<file path="src/rtl/check_password_pkg.sv">
// Shared authentication definitions for the password stage.
// Holds the FSM state encoding, digit counts, ROM geometry, the user index
// map (same ordering as the ID ROM) and the digit-insertion helper.
package check_password_pkg;

    typedef enum logic [3:0] {
        StIdle    = 4'd0,
        StEntry   = 4'd1,
        StFetch   = 4'd2,
        StWait    = 4'd3,
        StCatch   = 4'd4,
        StCompare = 4'd5,
        StGranted = 4'd6,
        StFail    = 4'd7,
        StLocked  = 4'd8
    } authStateT;

    localparam int ID_DIGITS   = 4;
    localparam int PSWD_DIGITS = 6;
    localparam int ROM_DEPTH   = 32;
    localparam int PSWD_W      = 24;
    localparam int IDX_W       = $clog2(ROM_DEPTH);

    // User indices, identical ordering to the ID ROM.
    localparam logic [IDX_W-1:0] MEMBER1_IDX = 5'd0;
    localparam logic [IDX_W-1:0] MEMBER2_IDX = 5'd1;
    localparam logic [IDX_W-1:0] MEMBER3_IDX = 5'd2;
    localparam logic [IDX_W-1:0] MEMBER4_IDX = 5'd3;
    localparam logic [IDX_W-1:0] GUEST_IDX   = 5'd4;

    // Digits arrive MSB first: digit number cnt lands in nibble (5 - cnt).
    function automatic logic [PSWD_W-1:0] insertDigit(input logic [PSWD_W-1:0] cur,
                                                      input logic [2:0]        cnt,
                                                      input logic [3:0]        digit);
        logic [4:0] sh;
        sh = 5'((PSWD_DIGITS - 1 - int'(cnt)) * 4);
        return (cur & ~({{(PSWD_W-4){1'b0}}, 4'hF} << sh))
             | ({{(PSWD_W-4){1'b0}}, digit} << sh);
    endfunction

endpackage

</file>
<file path="src/rtl/check_password_rom.sv">
// Password ROM: 32 x 24, synchronous read with one registered output stage.
// Ports:
//   Clk  - system clock
//   Addr - user index
//   Data - stored password for Addr, valid one clock after Addr
module check_password_rom
    import check_password_pkg::*;
(
    input  logic              Clk,
    input  logic [IDX_W-1:0]  Addr,
    output logic [PSWD_W-1:0] Data
);

    function automatic logic [PSWD_W-1:0] romLookup(input logic [IDX_W-1:0] a);
        case (a)
            MEMBER1_IDX: return 24'hA54E32;
            MEMBER2_IDX: return 24'hEEE420;
            MEMBER3_IDX: return 24'hF24630;
            MEMBER4_IDX: return 24'hAAB431;
            GUEST_IDX:   return 24'hFFFFFF;
            default:     return '0;
        endcase
    endfunction

    always_ff @(posedge Clk) begin
        Data <= romLookup(Addr);
    end

endmodule

</file>
<file path="src/rtl/check_password.sv">
// Password check stage of multi-user authentication, downstream of the ID
// checker. Collects six hex digits, compares against the stored password of
// the user latched from InternalID, and grants access or counts a failure;
// MAX_TRIES consecutive failures cause a LOCK_CYCLES-clock lockout.
// Ports:
//   Clk, Reset     - clock, synchronous active-low reset
//   IDOK           - ID accepted (level); dropping it aborts / logs out
//   InternalID     - user ROM index, sampled when leaving Idle
//   InputSwitches  - current hex digit
//   EnterPswd      - single-cycle digit strobe
//   LogOutPulse    - single-cycle logout strobe
//   PswdOK         - access granted (level)
//   UserIndex      - authorized user index while PswdOK=1
//   BadPswd        - one-cycle pulse per failed compare
//   LockOut        - high during lockout
//   TriesUsed      - consecutive failures, saturating at MAX_TRIES
module check_password
    import check_password_pkg::*;
#(
    parameter int WAIT_CYCLES = 2,
    parameter int MAX_TRIES   = 3,
    parameter int LOCK_CYCLES = 16
) (
    input  logic             Clk,
    input  logic             Reset,
    input  logic             IDOK,
    input  logic [IDX_W-1:0] InternalID,
    input  logic [3:0]       InputSwitches,
    input  logic             EnterPswd,
    input  logic             LogOutPulse,
    output logic             PswdOK,
    output logic [IDX_W-1:0] UserIndex,
    output logic             BadPswd,
    output logic             LockOut,
    output logic [1:0]       TriesUsed
);

    localparam logic [7:0]  WAIT_LOAD = 8'(WAIT_CYCLES);
    localparam logic [15:0] LOCK_LOAD = 16'(LOCK_CYCLES - 1);
    localparam logic [1:0]  TRIES_MAX = 2'(MAX_TRIES);
    localparam logic [2:0]  LAST_DIG  = 3'(PSWD_DIGITS - 1);

    authStateT         state, stateNext;
    logic [IDX_W-1:0]  index, indexNext;
    logic [PSWD_W-1:0] entryReg, entryNext;
    logic [PSWD_W-1:0] caughtWord, caughtNext;
    logic [PSWD_W-1:0] romWord;
    logic [2:0]        digitCnt, digitCntNext;
    logic [7:0]        waitCnt, waitCntNext;
    logic [15:0]       lockCnt, lockCntNext;
    logic              pswdOkNext, badPswdNext, lockOutNext;
    logic [IDX_W-1:0]  userIndexNext;
    logic [1:0]        triesNext;
    logic              abort;

    function automatic logic [1:0] satIncTries(input logic [1:0] t);
        return (t >= TRIES_MAX) ? TRIES_MAX : t + 2'd1;
    endfunction

    // The ROM reads the latched index every clock; the Wait countdown gives
    // it time to settle before Catch samples it.
    check_password_rom uRom (
        .Clk  (Clk),
        .Addr (index),
        .Data (romWord)
    );

    assign abort = LogOutPulse || !IDOK;

    always_comb begin
        stateNext     = state;
        indexNext     = index;
        entryNext     = entryReg;
        caughtNext    = caughtWord;
        digitCntNext  = digitCnt;
        waitCntNext   = waitCnt;
        lockCntNext   = lockCnt;
        pswdOkNext    = PswdOK;
        userIndexNext = UserIndex;
        badPswdNext   = 1'b0;
        lockOutNext   = LockOut;
        triesNext     = TriesUsed;

        case (state)
            StIdle: begin
                entryNext    = '0;
                digitCntNext = '0;
                if (IDOK) begin
                    indexNext = InternalID;
                    stateNext = StEntry;
                end
            end
            StEntry: begin
                // Logout beats a simultaneous final digit.
                if (abort) begin
                    stateNext = StIdle;
                end else if (EnterPswd) begin
                    entryNext    = insertDigit(entryReg, digitCnt, InputSwitches);
                    digitCntNext = digitCnt + 3'd1;
                    if (digitCnt == LAST_DIG) stateNext = StFetch;
                end
            end
            StFetch: begin
                if (abort) begin
                    stateNext = StIdle;
                end else begin
                    waitCntNext = WAIT_LOAD;
                    stateNext   = StWait;
                end
            end
            StWait: begin
                if (abort)             stateNext   = StIdle;
                else if (waitCnt == 0) stateNext   = StCatch;
                else                   waitCntNext = waitCnt - 8'd1;
            end
            StCatch: begin
                if (abort) begin
                    stateNext = StIdle;
                end else begin
                    caughtNext = romWord;
                    stateNext  = StCompare;
                end
            end
            StCompare: begin
                if (abort) begin
                    stateNext = StIdle;
                end else if (entryReg == caughtWord) begin
                    pswdOkNext    = 1'b1;
                    userIndexNext = index;
                    triesNext     = '0;
                    stateNext     = StGranted;
                end else begin
                    badPswdNext = 1'b1;
                    triesNext   = satIncTries(TriesUsed);
                    stateNext   = StFail;
                end
            end
            StFail: begin
                if (TriesUsed == TRIES_MAX) begin
                    lockOutNext = 1'b1;
                    lockCntNext = LOCK_LOAD;
                    stateNext   = StLocked;
                end else begin
                    entryNext    = '0;
                    digitCntNext = '0;
                    stateNext    = StEntry;
                end
            end
            StLocked: begin
                // All inputs except IDOK at expiry are ignored here.
                if (lockCnt == 0) begin
                    lockOutNext  = 1'b0;
                    triesNext    = '0;
                    entryNext    = '0;
                    digitCntNext = '0;
                    stateNext    = IDOK ? StEntry : StIdle;
                end else begin
                    lockCntNext = lockCnt - 16'd1;
                end
            end
            StGranted: begin
                if (abort) begin
                    pswdOkNext    = 1'b0;
                    userIndexNext = '0;
                    stateNext     = StIdle;
                end
            end
            default: stateNext = StIdle;
        endcase
    end

    always_ff @(posedge Clk) begin
        if (!Reset) begin
            state      <= StIdle;
            index      <= '0;
            entryReg   <= '0;
            caughtWord <= '0;
            digitCnt   <= '0;
            waitCnt    <= '0;
            lockCnt    <= '0;
            PswdOK     <= 1'b0;
            UserIndex  <= '0;
            BadPswd    <= 1'b0;
            LockOut    <= 1'b0;
            TriesUsed  <= '0;
        end else begin
            state      <= stateNext;
            index      <= indexNext;
            entryReg   <= entryNext;
            caughtWord <= caughtNext;
            digitCnt   <= digitCntNext;
            waitCnt    <= waitCntNext;
            lockCnt    <= lockCntNext;
            PswdOK     <= pswdOkNext;
            UserIndex  <= userIndexNext;
            BadPswd    <= badPswdNext;
            LockOut    <= lockOutNext;
            TriesUsed  <= triesNext;
        end
    end

endmodule

</file>
<file path="config.mk">
export PLATFORM = asap7
export DESIGN_NAME = check_password
export DESIGN_NICKNAME = d
export VERILOG_FILES = /design/src/rtl/check_password_pkg.sv /design/src/rtl/check_password_rom.sv /design/src/rtl/check_password.sv
export SDC_FILE = /design/constraint.sdc
export NUM_CORES = 1
export LEC_CHECK = 0
export BUFFER_PORTS_ARGS = -buffer_cell BUFx2_ASAP7_75t_R
export CAP_MARGIN = 20
export CORE_MARGIN = 2
export CORE_UTILIZATION = 51
export CORNER = TC
export CTS_CLUSTER_SIZE = 24
export DETAILED_ROUTE_END_ITERATION = 7
export GPL_TIMING_DRIVEN = 0
export PLACE_DENSITY_LB_ADDON = 0.1
export SYNTH_ARGS = -nofsm -noshare
export SYNTH_HDL_FRONTEND = slang
export SYNTH_SLANG_ARGS = --single-unit
</file>
<file path="constraint.sdc">
# times in ps, capacitances in fF
create_clock -name Clk -period 740 [get_ports Clk]
set_input_delay 111 -clock Clk [delete_from_list [all_inputs] [get_ports Clk]]
set_output_delay 111 -clock Clk [all_outputs]
set_load 5 [all_outputs]
</file>
==> metrics.cfg, run 1 <==
[status]
outcome=finished, final reports clean

[power]
leakage_nw=74.3
powerDensity_nw_per_um2=4110
finalPower_mw=0.315
max-vdd-ir-drop_v=0.00176

[worst_hold_path]
min-delay-path-class=register to register
hold_depth=1
start_point_of_the_worst_hold_path=waitCnt[7]
whs_endpoint=waitCnt[7]

[sta]
slew_headroom=0.697
post-route-period-util=0.445
rsz0062_at_grt=false
setup_viol_count_final=0
final_max_slew_viol_count=0
finalCriticalPeriod_ps=329
final.setup.tns_ps=0
timing_hold_violations_final=0
worst-slew-pin-transition_ps=96.9
achievable-frequency_ghz=3.04
finalClockSkew_ps=5.12

[cts]
tritoncts=done
post_cts_resized=0
register_clock_pin_slew_on_the_reported_worst_setup_and_hold_paths_ps=29
cts_hold_fix_bufs=0
total_clock_sinks=94
cts_setup_buffers=0
clock_latency_ps=67
root_buffer=BUFx4_ASAP7_75t_R
cts_made_buffers=9
htreeDepth=3
clock_tree.buffer_depth=2

[setup_path]
worstReg2RegStart=lockCnt[3]
reg2reg_slack_ps=411
critical_path_buf_inv_count=1
critPathMaxStageDelay_ps=71
rr_endpoint=lockCnt[11]
critical_path_peak_fanout=10
cp_top_family=simple AND/OR/NAND/NOR gates
crit_path_start_kind=register
type_of_destination_of_the_critical_path=register
timing.setup.critical_path_class=register to register
crit_path_cell_trace=AND3x1, AND4x1, AO21x2, NAND2x2, BUFx3, AOI211x1, OR2x2
reg2regPathDepth=7
critPathSlowestCell=DFFHQNx1_ASAP7_75t_R
crit_arrival_ps=384
worst-endpoint-required_ps=795

[synthesis]
ys_ff_latch=94
synth_area_um2=70.0
cell_with_the_most_instances_after_synthesis=DFFHQNx1_ASAP7_75t_R
synth.cells.most_frequent=DFFHQNx1_ASAP7_75t_R (94), INVx1_ASAP7_75t_R (56), AND3x1_ASAP7_75t_R (41), AO21x1_ASAP7_75t_R (41), AND4x1_ASAP7_75t_R (33)
ys_warn_count=1
netlist-cell-type-count=35
synth_area_leaders=DFFHQNx1_ASAP7_75t_R (39%), AND3x1_ASAP7_75t_R (5.1%), AO21x1_ASAP7_75t_R (5.1%)
netlist.top_cell.by_area=DFFHQNx1_ASAP7_75t_R
netlist.area_leader.share=0.391
synth_ff_type=DFFHQNx1_ASAP7_75t_R
postSynthNetCount=560
syn_area_per_cell_um2=0.128
postSynthCellCount=546
synth-seq-area-share=0.391
postSynth.asyncResetShare=0

[placed_design]
place_congestion=0.539
place.detailed.hpwl_um=991
placement.io_buffers=23

[global_routing]
track_usage=0.0676
grt_first_pass_wirelength_mm=2.16
grt_start_max_net_pins=17
grt_overflow=0
grt_pass1_vias=4418

[route]
m3_length_um=632
detail_route.wirelength_mm=1.35
wl_m4_um=106
detail_route.iter0.violations=110
remaining_drc_errors=0
vias=4857
route.layer.m2.wl_um=582
routed_via_count_divided_by_cell_count=7.26
drtAntennaViolNets=0
drt_first_pass_iters=4
routed_wire_length_per_instance_um=2.01

[flow_run]
drv_cap=0

[die]
row_count=42
dieWidth_um=15.7
floorplan.io_pins=24
design.core.area_um2=132
design.die.area_um2=247
starting_density=0.530
fp.dieH_um=15.7

[cells_and_area]
final_layout_size_suffix_gt1_frac=0.323
final_net_count=594
antenna_cells=0
area.growth.synth_to_final_pct=9.53

-- sequential cells by signal, indices dropped and copies added, names as in the netlist, 3 cells and up --
register    flops
digitCnt        3
state           4
index           5
entryReg       24
lockCnt        16
waitCnt         8
UserIndex       5
uRom.Data      12
caughtWord     12
-- power by group --
group          total [mW]  switching [mW]  internal, mW
combinational      0.0437          0.0239        0.0198
sequential          0.160         0.00251         0.157
clock               0.111          0.0551        0.0564
-- worst max path at each step --
stage | startpoint | end | slack, ps | depth (start not counted)
global placement | IDOK | state[0] | 396 | 8
detailed placement | IDOK | state[0] | 392 | 8
global route | lockCnt[1] | lockCnt[11] | 399 | 7
finish | lockCnt[3] | lockCnt[11] | 411 | 7
CTS | state[3] | entryReg[18] | 413 | 8
floorplan | state[1] | entryReg[16] | 435 | 7
-- area by class of cell --
cell class | instances | area (µm²)
Fill cell | 718 | 55.5
Multi-Input combinational cell | 361 | 37.3
Sequential cell | 94 | 27.4
Buffer | 33 | 2.73
Inverter | 58 | 2.57
Tap cell | 84 | 2.45
Clock buffer | 13 | 2.03
Timing Repair Buffer | 23 | 1.68
Clock inverter | 3 | 0.525
-- metal layers --
| layer | vias to the layer above | GRT usage | share of wire |
|---|---|---|---|
| M1 | 1977 | - | - |
| M7 | - | 0 | 0 |
| M2 | 2627 | 0.160 | 0.43 |
| M5 | 0 | 0.0193 | 0.019 |
| M4 | 22 | 0.0205 | 0.079 |
| M3 | 231 | 0.129 | 0.47 |
| M6 | 0 | 0 | 0 |
-- cells by family (layout without fill, tap and decap cells) --
family | count (synthesis) | in the layout | share of synthesized area
AOI/OAI and AO/OA | 146 | 146 | 0.230
xor gates and xnor gates | 17 | 17 | 0.0389
buffers and inverters | 91 | 130 | 0.0756
DFF | 94 | 94 | 0.391
and+or+nand+nor | 198 | 198 | 0.264
-- layout by cell type (no fill, tap or decap), drive strengths merged --
cell / instances
NAND3: 2
AND5: 3
OR5: 1
OAI21: 10
XNOR2: 16
CKINVDC: 1
AND3: 42
OR2: 7
BUF: 69
AOI21: 13
OA211: 28
AOI211: 4
OR4: 4
AND2: 28
AO21: 42
NOR2: 32
AO32: 14
AO22: 8
OA21: 24
OA221: 1
XOR2: 1
NAND2: 35
DFFHQN: 94
INV: 60
AOI22: 1
AO211: 1
OR3: 11
AND4: 33
-- metrics by stage --
stage,setup WS [ps],util,hold WS [ps],cells,cell area [µm²]
6_report,411,0.580,56.1,669,76.7
5_1_grt,399,0.580,56.9,669,76.7
4_1_cts,413,0.580,55.1,669,76.7
3_5_place_dp,392,0.561,54.4,653,74.2
3_3_place_gp,396,0.561,55.0,653,74.2
2_1_floorplan,435,-,51.6,546,70.0
(Power assumes the default switching activity.)
==> inputs of run 2 (changes only) <==
Clock period 740 ps to 316 ps, I/O delays scaled along.
==> run 2 against run 1 <==
Against the previous run: wire length is 0.97% higher; sequential power is 130% higher; non-clock buffer count is 16 higher; worst setup slack worse by 410 ps; global-route usage hardly changed; critical path depth is 1 higher; first-iteration DRC count is 22% higher; clock skew is 0.15 ps lower; die area stayed put; clock power is 130% higher; largest cell class unchanged.
==> metrics.cfg, run 2 (synthesis results as in run 1) <==
[sta]
setup_viol_count_final=0
finalCriticalPeriod_ps=312
final.setup.tns_ps=0
final_max_slew_viol_count=0
final_critical_path_setup_slack_ps=4.43
finalClockSkew_ps=4.97
worst-slew-pin-transition_ps=96.7
hold_ws_ps=7.69
timing_hold_violations_final=0
achievable-frequency_ghz=3.21
post-route-period-util=0.986
slew_headroom=0.698

[cells_and_area]
final_layout_size_suffix_gt1_frac=0.344
final_cells=685
layout_top_registers=entryReg: 24 flops, lockCnt: 16 flops
largest_register_ff_count=24
post-route-cell-area_um2=78.2
registers.top_by_ff_count=entryReg
commonest_cells_after_routing_fill_and_taps_aside=DFFHQNx1_ASAP7_75t_R (94), INVx1_ASAP7_75t_R (55), BUFx2_ASAP7_75t_R (48)
final_net_count=610
multi_input_comb_area_um2=37.4
antenna_cells=0
layout.cells.most_common=DFFHQNx1_ASAP7_75t_R
final_core_density=0.591
area.growth.synth_to_final_pct=11.6
area.sequential_um2=27.4
final.fill_count=719

[placed_design]
place_congestion=0.539
place.detailed.hpwl_um=991
placement.io_buffers=23
dpl.cell_count=653
dpl-instance-area_um2=74.2
post-place-ws_ps=-10.1

[route]
vias=4984
drt_first_pass_iters=3
detail_route.wirelength_mm=1.36
drtAntennaViolNets=0
detail_route.iter0.violations=134
remaining_drc_errors=0
routed_via_count_divided_by_cell_count=7.28
routed_wire_length_per_instance_um=1.99

[worst_hold_path]
start_point_of_the_worst_hold_path=InternalID[2]
whs_endpoint=index[2]
hold_depth=2
min-delay-path-class=input port to register

[setup_path]
rr_endpoint=state[1]
type_of_destination_of_the_critical_path=register
reg2regPathDepth=8
critPathSlowestCell=DFFHQNx1_ASAP7_75t_R
cp_top_family=compound AO/OA/AOI/OAI gates
critPathMaxStageDelay_ps=73
crit_path_start_kind=register
timing.critical_path.mode_cell=OA211x2_ASAP7_75t_R
crit_arrival_ps=378
crit_path_cell_trace=BUFx3, INVx1, AND4x1, AOI21x1, OA211x2, BUFx6f, OA211x2, OA21x2
timing.setup.critical_path_class=register to register
critical_path_peak_fanout=10
worstReg2RegStart=state[0]
worst-endpoint-required_ps=383
critical_path_buf_inv_count=3
reg2reg_slack_ps=4

[cts]
total_clock_sinks=94
clock_latency_ps=67
register_clock_pin_slew_on_the_reported_worst_setup_and_hold_paths_ps=30
tritoncts=done
htreeDepth=3
clock_tree.buffer_depth=2
root_buffer=BUFx4_ASAP7_75t_R
cts_hold_fix_bufs=0
cts_made_buffers=9

[global_routing]
grt_pass1_vias=4463
track_usage=0.0680
grtUsagem4=0.0205
grt.busiest_layer=M2
grt_first_pass_wirelength_mm=2.18
m3_usage=0.130
grt_overflow=0
grt_start_max_net_pins=17
grt.m2_usage=0.161

[die]
design.die.area_um2=247
fp.dieH_um=15.7
floorplan.io_pins=24
dieWidth_um=15.7
row_count=42
starting_density=0.530
design.core.area_um2=132

[power]
leakage_nw=77.7
swShare=0.258
finalPower_mw=0.738
power.net_switching_mw=0.191
powerDensity_nw_per_um2=9440
p_int_mw=0.548
clockPowerShare=0.353
max-vdd-ir-drop_v=0.00413
comb_power_share=0.140
p_seq_frac=0.507

[status]
outcome=finished, final reports clean

[flow_run]
drv_cap=0

-- run 2: layer usage --
layer | wire, µm | vias up | part of all wire
M7 | 0 | - | 0
M6 | 0 | 0 | 0
M5 | 26 | 0 | 0.019
M4 | 109 | 22 | 0.080
M3 | 645 | 240 | 0.47
M2 | 579 | 2713 | 0.43
M1 | - | 2009 | -
-- run 2: worst max-delay path by stage --
stage | startpoint | to | slack (ps) | cells past startpoint
2_1_floorplan | state[1] | entryReg[16] | 11 | 7
3_3_place_gp | state[3] | entryReg[18] | -8 | 8
3_5_place_dp | state[1] | entryReg[18] | -10 | 7
4_1_cts | state[0] | entryReg[18] | 1 | 8
5_1_grt | state[2] | entryReg[18] | -3 | 8
6_report | state[0] | state[1] | 4 | 8
-- run 2: area by class of cell --
class,count,share of cell area
timing repair buffer,40,0.0405
clock buffer,13,0.0259
inverter,58,0.0330
clock inverter,3,0.00671
buffer,32,0.0341
sequential,94,0.351
tap,84,0.0313
multi-input combinational,361,0.478
-- run 2: power groups by stage --
| stage | clock (mW) | sequential, mW | combinational, mW |
|---|---|---|---|
| after floorplan | 0 | 0.389 | 0.0864 |
| after global placement | 0 | 0.390 | 0.102 |
| after detailed placement | 0 | 0.390 | 0.102 |
| after CTS | 0.264 | 0.374 | 0.102 |
| after global routing | 0.275 | 0.375 | 0.109 |
| final | 0.260 | 0.374 | 0.103 |
-- run 2: worst register-to-register path, delay by kind of cell (launching register included) --
| kind | cells | stage delay, ps |
|---|---|---|
| AO/OA/AOI/OAI | 4 | 113 |
| buffers and inverters | 3 | 80 |
| flip-flops | 1 | 73 |
| AND/OR/NAND/NOR | 1 | 48 |
-- run 2: repair_timing --
item	4_1_cts	5_1_grt
setup buffers	6	11
setup endpoints to repair	25	28
gates cloned	0	0
gates resized for setup	3	1
endpoints found under the hold margin	0	0
pin swaps	1	3
==> inputs of run 3 (changes only) <==
Settings changed: CTS_BUF_LIST set to BUFx16f_ASAP7_75t_R, CTS_CLUSTER_DIAMETER set to 20.
==> run 3 against run 2 <==
Against the previous run: maximum frequency about the same; worst setup slack got worse by 0.29 ps; combinational power about the same; critical endpoint is now entryReg[16]; utilization increased by 1.2 points; power increased by 19%; clock power increased by 53%; critical path depth decreased by 1.
==> metrics.cfg, run 3 (synthesis results as in run 1) <==
[cts]
total_clock_sinks=94
register_clock_pin_slew_on_the_reported_worst_setup_and_hold_paths_ps=12
clock_tree.buffer_depth=2
tritoncts=done
cts_hold_fix_bufs=0
root_buffer=BUFx16f_ASAP7_75t_R
clock_latency_ps=50
cts_made_buffers=9
htreeDepth=3

[die]
row_count=42
design.die.area_um2=247
fp.dieH_um=15.7
design.core.area_um2=132
dieWidth_um=15.7
starting_density=0.530
floorplan.io_pins=24

[cells_and_area]
area.growth.synth_to_final_pct=13.8
layout.cells.most_common=DFFHQNx1_ASAP7_75t_R
final_net_count=608
layout_top_registers=entryReg: 24 flops, lockCnt: 16 flops
commonest_cells_after_routing_fill_and_taps_aside=DFFHQNx1_ASAP7_75t_R (94), INVx1_ASAP7_75t_R (56), BUFx2_ASAP7_75t_R (48)
largest_register_ff_count=24
registers.top_by_ff_count=entryReg
final_layout_size_suffix_gt1_frac=0.342
post-route-cell-area_um2=79.7
antenna_cells=0
final_cells=683

[sta]
setup_viol_count_final=0
hold_ws_ps=30.5
slew_headroom=0.708
finalClockSkew_ps=4.64
worst-slew-pin-transition_ps=93.5
timing_hold_violations_final=0
final_critical_path_setup_slack_ps=4.14
achievable-frequency_ghz=3.21
final_max_slew_viol_count=0
rsz0062_at_grt=true
finalCriticalPeriod_ps=312
post-route-period-util=0.987

[global_routing]
grt_pass1_vias=4447
grt_overflow=0
grt_first_pass_wirelength_mm=2.18
track_usage=0.0682
grt_start_max_net_pins=17

[placed_design]
place_congestion=0.539
post-place-ws_ps=-10.1
dpl.cell_count=653
dpl-instance-area_um2=74.2
placement.io_buffers=23
place.detailed.hpwl_um=991

[route]
routed_wire_length_per_instance_um=2.01
detail_route.wirelength_mm=1.38
highest_layer=M5
remaining_drc_errors=0
route.layer.m2.wl_um=580
routed_via_count_divided_by_cell_count=7.35
drt_first_pass_iters=3
detail_route.iter0.violations=96
vias=5019
wl_m4_um=117
drtAntennaViolNets=0
m3_length_um=656

[setup_path]
crit_path_cell_trace=OR2x2, OR5x1, OA221x2, AND2x4, BUFx12f, AOI21x1, AO22x2
cp_top_family=simple AND/OR/NAND/NOR gates
worst-endpoint-required_ps=352
critical_path_peak_fanout=10
timing.setup.critical_path_class=register to register
crit_path_start_kind=register
critical_path_buf_inv_count=1
critPathSlowestCell=DFFHQNx1_ASAP7_75t_R
critPathMaxStageDelay_ps=67
crit_arrival_ps=348
type_of_destination_of_the_critical_path=register

[power]
powerDensity_nw_per_um2=11100
max-vdd-ir-drop_v=0.00484
leakage_nw=80.7

[status]
outcome=finished, final reports clean

[worst_hold_path]
min-delay-path-class=input port to register

[flow_run]
drv_cap=0

==> run 3: changes by cell type in the layout (fill, tap and decap cells not counted) <==
| cell | previous run | this run |
|---|---|---|
| AND3x1_ASAP7_75t_R | 41 | 40 |
| AND3x2_ASAP7_75t_R | 0 | 1 |
| BUFx12f_ASAP7_75t_R | 0 | 1 |
| BUFx16f_ASAP7_75t_R | 0 | 11 |
| BUFx24_ASAP7_75t_R | 2 | 0 |
| BUFx3_ASAP7_75t_R | 20 | 17 |
| BUFx4_ASAP7_75t_R | 9 | 0 |
| BUFx6f_ASAP7_75t_R | 4 | 2 |
| INVx1_ASAP7_75t_R | 55 | 56 |
| INVx2_ASAP7_75t_R | 3 | 4 |
==> run 3: worst reg2reg max path, stage by stage, from the launching register on <==
cell,delay [ps]
DFFHQNx1_ASAP7_75t_R,67
OR2x2_ASAP7_75t_R,35
OR5x1_ASAP7_75t_R,59
OA221x2_ASAP7_75t_R,38
AND2x4_ASAP7_75t_R,26
BUFx12f_ASAP7_75t_R,21
AOI21x1_ASAP7_75t_R,22
AO22x2_ASAP7_75t_R,31
==> run 3: cell type report <==
| cell class | instances | area, µm² |
|---|---|---|
| fill | 712 | 52.5 |
| multi-input combinational | 361 | 37.4 |
| sequential | 94 | 27.4 |
| clock buffer | 11 | 3.53 |
| timing repair buffer | 38 | 2.99 |
| buffer | 32 | 2.78 |
| inverter | 58 | 2.57 |
| tap | 84 | 2.45 |
| clock inverter | 5 | 0.642 |
==> run 3: worst paths after layout <==
path / slack, ps / to / startpoint / cells past startpoint
hold / removal: 31 / entryReg[17] / InputSwitches[1] / 2
hold reg to reg: 57 / waitCnt[7] / waitCnt[7] / 1
setup reg to reg: 4 / entryReg[16] / state[0] / 7
setup / recovery: 4 / entryReg[16] / state[0] / 7
==> run 3: layer usage <==
layer | vias to the layer above | global-route usage
M2 | 2734 | 0.160
M1 | 2005 | -
M5 | 0 | 0.0149
M7 | - | 0
M4 | 31 | 0.0253
M3 | 249 | 0.131
M6 | 0 | 0
==> run 3: per-stage QoR <==
step | util | power (mW) | TNS (ps)
2_1_floorplan | - | 0.476 | 0
3_3_place_gp | 0.561 | 0.492 | -85.6
5_1_grt | 0.603 | 0.902 | -15.6
3_5_place_dp | 0.561 | 0.492 | -117
6_report | 0.603 | 0.881 | 0
4_1_cts | 0.595 | 0.885 | 0
==> run 3: what timing repair did <==
item                                    in CTS  in global routing
resized for setup                            2                  5
setup buffers                                4                 11
pin swaps                                    2                  9
endpoints found under the setup margin      21                 26
==> run 3: report_power, final <==
part,internal [mW],switching [mW],total [mW]
Sequential,0.374,0.00587,0.380
Clock,0.246,0.152,0.398
Combinational,0.0470,0.0564,0.103
Total,0.667,0.214,0.881
